[src/rtl/cpu_core.sv]
// cpu_core: small accumulator-free load/store core with a two-state sequencer.
//   EXEC executes the instruction presented on q, which is the RAM word
//   at the current address. MEM is the second cycle of a memory op: it
//   writes back load data (or ends a store) and resumes at the saved
//   return address.
// Ports:
//   clk, reset    - rising-edge clock, asynchronous active-high reset
//   q             - RAM read data for the currently driven address
//   data          - RAM write data (registered)
//   address       - RAM address (registered)
//   wren          - RAM write enable (registered, high in MEM of stores)
//   stall         - freezes every register and output while high
//   irq, irq_num  - level interrupt request and its vector number
//   irq_ack       - high during the cycle an interrupt is taken
//   status        - {5'b0, in_handler, ie, carry}
module cpu_core #(
  parameter int          DW       = 32,
  parameter int          AW       = 16,
  parameter int          NREG     = 16,
  parameter logic [63:0] RESET_PC = 64'h0,
  parameter logic [63:0] IRQ_BASE = 64'hFF00
) (
  input  logic          clk,
  input  logic          reset,
  input  logic [DW-1:0] q,
  output logic [DW-1:0] data,
  output logic [AW-1:0] address,
  output logic          wren,
  input  logic          stall,
  input  logic          irq,
  input  logic [7:0]    irq_num,
  output logic          irq_ack,
  output logic [7:0]    status
);
  localparam int RW = $clog2(NREG);

  localparam logic [0:0] S_EXEC = 1'b0;
  localparam logic [0:0] S_MEM  = 1'b1;

  localparam logic [7:0] OP_LOAD     = 8'h01;
  localparam logic [7:0] OP_STORE    = 8'h02;
  localparam logic [7:0] OP_LOADI    = 8'h03;
  localparam logic [7:0] OP_STORI    = 8'h04;
  localparam logic [7:0] OP_LOADLI   = 8'h05;
  localparam logic [7:0] OP_LOADHI   = 8'h06;
  localparam logic [7:0] OP_LOADLISE = 8'h07;
  localparam logic [7:0] OP_JUMPZ    = 8'h08;
  localparam logic [7:0] OP_JUMPNZ   = 8'h09;
  localparam logic [7:0] OP_JUMPLT   = 8'h0A;
  localparam logic [7:0] OP_JUMPGTE  = 8'h0B;
  localparam logic [7:0] OP_MOV      = 8'h0C;
  localparam logic [7:0] OP_AND      = 8'h0D;
  localparam logic [7:0] OP_OR       = 8'h0E;
  localparam logic [7:0] OP_XOR      = 8'h0F;
  localparam logic [7:0] OP_ADD      = 8'h10;
  localparam logic [7:0] OP_ADDC     = 8'h11;
  localparam logic [7:0] OP_SUB      = 8'h12;
  localparam logic [7:0] OP_MUL      = 8'h13;
  localparam logic [7:0] OP_READSTAT = 8'h16;
  localparam logic [7:0] OP_RETI     = 8'h17;
  localparam logic [7:0] OP_EI       = 8'h18;
  localparam logic [7:0] OP_DI       = 8'h19;

  logic [DW-1:0] rf [NREG];

  logic [0:0]    state, n_state;
  logic [AW-1:0] n_address, epc, n_epc, ret, n_ret;
  logic [DW-1:0] n_data;
  logic          n_wren, carry, n_carry, ie, n_ie, inh, n_inh;
  logic          ld_pend, n_ld_pend;
  logic [RW-1:0] ld_dst, n_ld_dst;

  // decode
  logic [7:0]      op;
  logic [RW-1:0]   r1, r2, r3;
  logic [15:0]     imm;
  logic [DW-1:0]   a, b, c, simm;
  logic [2*DW-1:0] prod;
  logic [AW-1:0]   addr_inc, jmp_tgt, vec;
  logic            take_irq;

  assign op   = q[31:24];
  assign r1   = q[16 +: RW];
  assign r2   = q[8 +: RW];
  assign r3   = q[0 +: RW];
  assign imm  = q[15:0];
  assign a    = rf[r1];
  assign b    = rf[r2];
  assign c    = rf[r3];
  assign simm = {{(DW-16){imm[15]}}, imm};
  assign prod = {{DW{1'b0}}, a} * {{DW{1'b0}}, b};

  assign addr_inc = address + AW'(1);
  assign jmp_tgt  = address + AW'(simm);
  assign vec      = AW'(IRQ_BASE + {56'd0, irq_num});

  assign status   = {5'b0, inh, ie, carry};
  assign take_irq = (state == S_EXEC) && irq && ie;
  // stall wins over interrupt entry; reset masks the combinational pulse
  assign irq_ack  = take_irq && !stall && !reset;

  // register-file write ports: port 0 general, port 1 only for MUL high half
  logic          we0, we1;
  logic [RW-1:0] wa0, wa1;
  logic [DW-1:0] wd0, wd1;

  always_comb begin
    n_state   = state;
    n_address = address;
    n_data    = data;
    n_wren    = wren;
    n_carry   = carry;
    n_ie      = ie;
    n_inh     = inh;
    n_epc     = epc;
    n_ret     = ret;
    n_ld_pend = ld_pend;
    n_ld_dst  = ld_dst;
    we0       = 1'b0;
    wa0       = r3;
    wd0       = '0;
    we1       = 1'b0;
    wa1       = r3 + RW'(1);
    wd1       = prod[2*DW-1:DW];

    if (state == S_MEM) begin
      if (ld_pend) begin
        we0 = 1'b1;
        wa0 = ld_dst;
        wd0 = q;
      end
      n_wren    = 1'b0;
      n_address = ret;
      n_state   = S_EXEC;
    end else if (take_irq) begin
      // instruction on q is dropped; it is refetched after RETI
      n_epc     = address;
      n_ie      = 1'b0;
      n_inh     = 1'b1;
      n_address = vec;
    end else begin
      n_address = addr_inc;
      case (op)
        OP_LOADLI: begin
          we0 = 1'b1; wa0 = r1; wd0 = {a[DW-1:16], imm};
        end
        OP_LOADHI: begin
          we0 = 1'b1; wa0 = r1; wd0 = a; wd0[31:16] = imm;
        end
        OP_LOADLISE: begin
          we0 = 1'b1; wa0 = r1; wd0 = simm;
        end
        OP_MOV: begin
          we0 = 1'b1; wa0 = r2; wd0 = a;
        end
        OP_AND: begin we0 = 1'b1; wd0 = a & b; end
        OP_OR:  begin we0 = 1'b1; wd0 = a | b; end
        OP_XOR: begin we0 = 1'b1; wd0 = a ^ b; end
        OP_ADD: begin
          we0 = 1'b1; {n_carry, wd0} = {1'b0, a} + {1'b0, b};
        end
        OP_ADDC: begin
          we0 = 1'b1;
          {n_carry, wd0} = {1'b0, a} + {1'b0, b} + {{DW{1'b0}}, carry};
        end
        OP_SUB: begin we0 = 1'b1; wd0 = a - b; end
        OP_MUL: begin
          we0 = 1'b1; wd0 = prod[DW-1:0]; we1 = 1'b1;
        end
        OP_READSTAT: begin
          we0 = 1'b1; wa0 = r1; wd0 = {{(DW-8){1'b0}}, status};
        end
        OP_JUMPZ:   if (a == '0)    n_address = jmp_tgt;
        OP_JUMPNZ:  if (a != '0)    n_address = jmp_tgt;
        OP_JUMPLT:  if (a[DW-1])    n_address = jmp_tgt;
        OP_JUMPGTE: if (!a[DW-1])   n_address = jmp_tgt;
        OP_LOAD, OP_STORE, OP_LOADI, OP_STORI: begin
          n_ret     = addr_inc;
          n_state   = S_MEM;
          n_address = (op == OP_LOADI || op == OP_STORI) ? AW'(imm) : AW'(a + b);
          n_ld_pend = (op == OP_LOAD || op == OP_LOADI);
          n_ld_dst  = (op == OP_LOAD) ? r3 : r1;
          if (op == OP_STORE) begin n_wren = 1'b1; n_data = c; end
          if (op == OP_STORI) begin n_wren = 1'b1; n_data = a; end
        end
        OP_RETI: begin
          n_address = epc; n_ie = 1'b1; n_inh = 1'b0;
        end
        OP_EI:   n_ie = 1'b1;
        OP_DI:   n_ie = 1'b0;
        default: ;
      endcase
    end
  end

  always_ff @(posedge clk or posedge reset)
    if (reset) begin
      state   <= S_EXEC;
      address <= AW'(RESET_PC);
      data    <= '0;
      wren    <= 1'b0;
      carry   <= 1'b0;
      ie      <= 1'b0;
      inh     <= 1'b0;
      epc     <= AW'(RESET_PC);
      ret     <= '0;
      ld_pend <= 1'b0;
      ld_dst  <= '0;
    end else if (!stall) begin
      state   <= n_state;
      address <= n_address;
      data    <= n_data;
      wren    <= n_wren;
      carry   <= n_carry;
      ie      <= n_ie;
      inh     <= n_inh;
      epc     <= n_epc;
      ret     <= n_ret;
      ld_pend <= n_ld_pend;
      ld_dst  <= n_ld_dst;
    end

  // register file keeps its contents across reset
  always_ff @(posedge clk)
    if (!stall && !reset) begin
      if (we1) rf[wa1] <= wd1;
      if (we0) rf[wa0] <= wd0;
    end

endmodule
[config.mk]
export PLATFORM = ihp-sg13g2
export DESIGN_NAME = cpu_core
export DESIGN_NICKNAME = d
export VERILOG_FILES = /design/src/rtl/cpu_core.sv
export SDC_FILE = /design/constraint.sdc
export NUM_CORES = 2
export LEC_CHECK = 0
export BUFFER_PORTS_ARGS = -buffer_cell sg13g2_buf_2
export CORE_ASPECT_RATIO = 1.1
export CORE_MARGIN = 18
export CORE_UTILIZATION = 48
export CTS_BUF_LIST = sg13g2_buf_4 sg13g2_buf_8 sg13g2_buf_16
export CTS_CLUSTER_DIAMETER = 30
export DETAILED_ROUTE_END_ITERATION = 12
export GPL_TIMING_DRIVEN = 1
export SETUP_SLACK_MARGIN = 0.5
export SYNTH_ARGS = -nofsm -noshare
export SYNTH_HDL_FRONTEND = slang
export SYNTH_SLANG_ARGS = --single-unit
[constraint.sdc]
create_clock -name clk -period 9.25 [get_ports clk]
set_input_delay 1.85 -clock clk [delete_from_list [all_inputs] [get_ports clk]]
set_output_delay 1.85 -clock clk [all_outputs]
set_load 0.01 [all_outputs]
# After elaboration in Yosys (flattened, before gate mapping)
# Memory sizes are Yosys's and may differ from the RTL's.
# Cells that the tools add are included.
# W data, S select, Z words.
[totals] reg_bits=90 ram_bits=512 input_bits=44 out_inout_bits=58 wordCells=124 memories=1
[mem_list] name="rf" words=16 word_bits=32 read_ports=3 rd_ports_with_merged_regs=0 wr=2 line="64" rtl="logic [DW-1:0] rf [NREG];"
[classes] addsub=8 mul=1 n_eq_ne=24 muxes=45 n_bitwise=6 reduce_logical=28
[ops] op="$pmux W32 S12" n=1
[ops] op="$mux W32" n=5
[ops] op="$mux W16" n=7
[ops] op="$pmux W16 S6" n=1
[ops] op="$eq A8 B4 Y1 const B" n=8
[ops] op="$eq A8 B5 Y1 const B" n=8
[ops] op="$mul A32 B32 Y64" n=1
[ops] op="$add A32 B32 Y33" n=1
[ops] op="$add A33 B1 Y33" n=1
[ops] op="$add A16 B16 Y16" n=2
[ops] op="$and A32 B32 Y32" n=1
[ops] op="$eq A8 B3 Y1 const B" n=4
[ops] op="$logic_not A32 Y1" n=1
[ops] op="$or A32 B32 Y32" n=1
[ops] op="$reduce_bool A32 Y1" n=1
[ops] op="$sub A32 B32 Y32" n=1
[ops] op="$xor A32 B32 Y32" n=1
[ops] op="$mux W1" n=24
[ops] op="$add A16 B1 Y16 const B" n=1
[ops] op="$add A16 B8 Y16 const A" n=1
[ops] op="$eq A8 B2 Y1 const B" n=2
[ops] op="$mux W4" n=4
[ops] op="$reduce_and A4 Y1" n=3
[ops] op="$reduce_or A12 Y1" n=1
[ops] op="15 further kinds" n=31

# Depth between registers and ports, before layout
[depth] ltp_word=8 ltp_mapped=55 depth_no_buf=34

# Worst setup path after synthesis
# Ideal clock, no wire load.
[synth_path] kind="input to register" start="input port q[10]" end="memory rf[10][30]" arrival_ps=7097 required_ps=9120 path_slack_ps=2023 stages=46 path_cell_list="buf_16 buf_16 buf_16 mux4_1 mux4_1 buf_4 buf_8 nand4_1 a21o_1 buf_1 xor2_1 xnor2_1 or3_1 buf_2 a21o_1 buf_2 and4_1 nor4_2 [... 10 more ...] a21oi_2 a221oi_1 nand3b_1 nand3_1 buf_4 a21o_2 a21o_2 buf_8 a21o_2 a21oi_2 o21ai_1 a22oi_1 o21ai_1 a22oi_1 xnor2_1 buf_8 buf_16 o21ai_1"
[synth_lines] element="start, declared" line="25" rtl="input logic [DW-1:0] q,"
[synth_lines] element="end, declared" line="64"

==> flow_summary_export.csv <==
group,metric,value,unit
logic_synthesis,synth.avg_cell_area,12.69,sq um
worst_setup_path,cpPeakStageDelay,0.31,ns
worst_setup_path,worstPathMaxFanout,8,
die,coreArea,375700,sq um
global_route,grtUsageTotal,16.80,%
logic_synthesis,synth_area_leader_cell,"dfrbpq_1",
sta,drv_fanout,1,
pwr,switching_share,18.61,%
pwr,pwr-share-seq,41.5,%
drt,dr.pass1.iters,5,
drt,totalWireLength,578600,microns
cts,h-tree-depth,5,
die,design.die.area,422400,sq um
pwr,p_leak,12710,nW
logic_synthesis,yosys-top-cells-count,"buf_1, nand2_1, xnor2_1",
logic_synthesis,netlist-cell-type-count,43,
drt,drt-vias-per-instance,7.390,
drt,ant_nets,0,
worst_setup_path,critical_path.most_common_cell,"o21ai_1",
sta,timing.setup.tns,0,ns
global_route,grt.overflow.total,0,
pwr,power.total,8.869,mW
sta,min_period_over_period,92.48,%
pwr,p_int,7.206,mW
layout,multi_input_area,124400,sq um
worst_setup_path,required,9.51,ns
pwr,p_clk_share,50.3,%
worst_setup_path,critical_path.top_delay_family,"compound AO/OA/AOI/OAI gates",
cts,clockRootBuffer,"buf_16",
worst_setup_path,arrival,8.82,ns
sta,worstMarginPinSlew,0.9546,ns
worst_setup_path,endpoint_kind,"flop",
layout,ff_latch_area,29490,sq um
sta,relSlewSlack,61.93,%
drt,drcViolationCount,0,
worst_setup_path,start_kind,"input port",
die,tap_cells,0,
die,die_w,621.3,microns
pwr,switchingPower,1.650,mW
worst_setup_path,crit_buf_inv,10,
pwr,powerDensity,47.40,nW/um^2
logic_synthesis,netlist.area_leader.share,16.31,%
layout,drive_above_1_share,6.472,%
logic_synthesis,ys.flop_type,"dfrbpq_1",
sta,timing.final.hold_violations,0,
global_route,grt_antenna_before_repair,7,
die,start_util,48.14,%
place,dpl.hpwl,478600,microns
cts,path_clk_slew,0.02,ns
layout,nNetsFinal,14410,
place,pre_cts_ws,-0.1161,ns
place,place.gp.congestion,0.6670,
sta,setup_violations,0,
logic_synthesis,ys_ff_latch,602,
place,io_buffers,96,
outcome,outcome,"complete, but fails checks",
logic_synthesis,ys_seq_area_share,16.31,%
cts,cts_buffers,171,
logic_synthesis,synth_most_common_cell,"buf_1",
logic_synthesis,syn-instance-count,14250,
pwr,p_comb_share,8.2,%
worst_setup_path,path_class,"in2reg",
cts,clock_latency,0.44,ns
global_route,grt_pass1_vias,94900,
cts,clk_path_buf_depth,4,
worst_setup_path,slowest_stage,"o21ai_1",
worst_setup_path,r2r_setup_slack,2.42,ns
layout,fill_cells,22390,
job,drv_cap,0,
die,die_h,679.8,microns
cts,clock-sinks,602,
die,rows,170,
sta,finalCriticalPeriod,8.554,ns
sta,worst_slack,0.6959,ns
min_path,hp-class,"reg2reg",
die,ios,102,
sta,rsz0062_at_grt,"true",
logic_synthesis,syn_area,180900,sq um
global_route,grt_pass1_wl,796100,microns
outcome,violations,"max-fanout violations",
drt,drt_iter0_drc,11430,
pwr,ir_drop,3549,uV
logic_synthesis,synthTopCellsByArea,"dfrbpq_1, xnor2_1, mux4_1",
drt,wl_per_cell,40.04,microns
cts,cts_tree,"done",
sta,slew_viol_final,0,
layout,syn_to_final_growth,3.436,%
sta,fmax,0.1169,GHz
global_route,grt_start_max_net_pins,17,
logic_synthesis,ys.warnings.count,1,
sta,clock-skew-final,0.05271,ns
drt,vias,106800,
==> registers in the layout, summed over array words and instances, names as in the netlist <==
signal / cells
address: 16
carry: 1
data: 32
epc: 16
ie: 1
inh: 1
ld_dst: 4
ld_pend: 1
ret: 16
rf: 512
state: 1
wren: 1
==> final timing paths <==
path	cells past startpoint	from	to
max	43	q[18]	rf[14][30]
min	2	ret[13]	ret[13]
max reg2reg	48	rf[4][2]	rf[13][29]
min reg2reg	2	ret[13]	ret[13]
max in group asynchronous	6	reset	epc[15]
min in group asynchronous	2	reset	ld_dst[2]
==> placed cells by master (no fill, tap or decap), types with 190 or more instances in the layout <==
cell and count:
nand2_1 1674, xnor2_1 1441, buf_1 1378, o21ai_1 1256
nor2_1 1146, a21oi_1 790, a22oi_1 767, dfrbpq_1 602
xor2_1 533, tiehi 512, mux4_1 472, inv_1 401
a221oi_1 387, buf_2 363, a21o_1 345, and2_1 290
nand3_1 262, buf_16 196, nand2b_1 190
==> per-stage QoR <==
| step | hold slack, ns | cell area, sq um | instances | util [%] |
|---|---|---|---|---|
| 6_report | 0.2808 | 187100 | 14450 | 49.80 |
| 2_1_floorplan | 0.2614 | 184600 | 14770 | - |
| 3_3_place_gp | 0.2729 | 173600 | 13900 | 46.20 |
| 3_5_place_dp | 0.2759 | 173600 | 13900 | 46.20 |
| 4_1_cts | 0.2830 | 183400 | 14180 | 48.83 |
| 5_1_grt | 0.2959 | 187100 | 14450 | 49.80 |
==> tightest hold or removal path, delay by kind of cell, from the launching register on <==
kind | cells | cell delay [ns]
simple gates | 1 | 0.04
compound gates | 1 | 0.04
flops | 1 | 0.17
==> power by group through the flow <==
stage	Sequential (mW)	Clock, mW	Combinational [mW]
after floorplan	3.68	0	0.582
after global placement	3.70	0	0.693
after detailed placement	3.70	0	0.698
after CTS	3.68	4.41	0.702
after global routing	3.68	4.54	0.761
final	3.68	4.46	0.727
==> area by class of cell <==
cell class | count | share of cell area [%]
inverters | 391 | 1.141
clock buffers | 212 | 4.931
clock inverters | 44 | 0.1823
diodes | 3 | 0.008728
flip-flops and latches | 602 | 15.76
multi-input cells | 10730 | 66.51
tie cells | 517 | 2.006
repair buffers | 1955 | 9.454
==> kinds of logic (layout without fill, tap and decap cells) <==
logic type | count (synthesis) | in the layout | share of synthesized area, %
flops | 602 | 602 | 16.31
buf+inv | 2924 | 2602 | 15.05
compound gates | 3588 | 3588 | 20.68
other cells | 2 | 520 | 0.008026
mux | 577 | 577 | 11.00
simple gates | 4587 | 4587 | 21.12
xor+xnor | 1974 | 1974 | 15.84
==> routing by layer <==
metal / GRT usage [%] / vias up / wire (microns)
Metal5: 0.4684 / - / 8368
Metal4: 4.859 / 571 / 89450
Metal3: 26.22 / 7501 / 245000
Metal2: 37.06 / 49770 / 235700
Metal1: - / 48950 / -
==> what timing repair did <==
action,in CTS,in global routing
setup buffers,22,267
setup endpoints to repair,72,297
hold endpoints to repair,0,0
hold buffers,0,0
resized for setup,3,149
gates cloned,0,0
pin swaps,8,150
(Power assumes the default switching activity.)
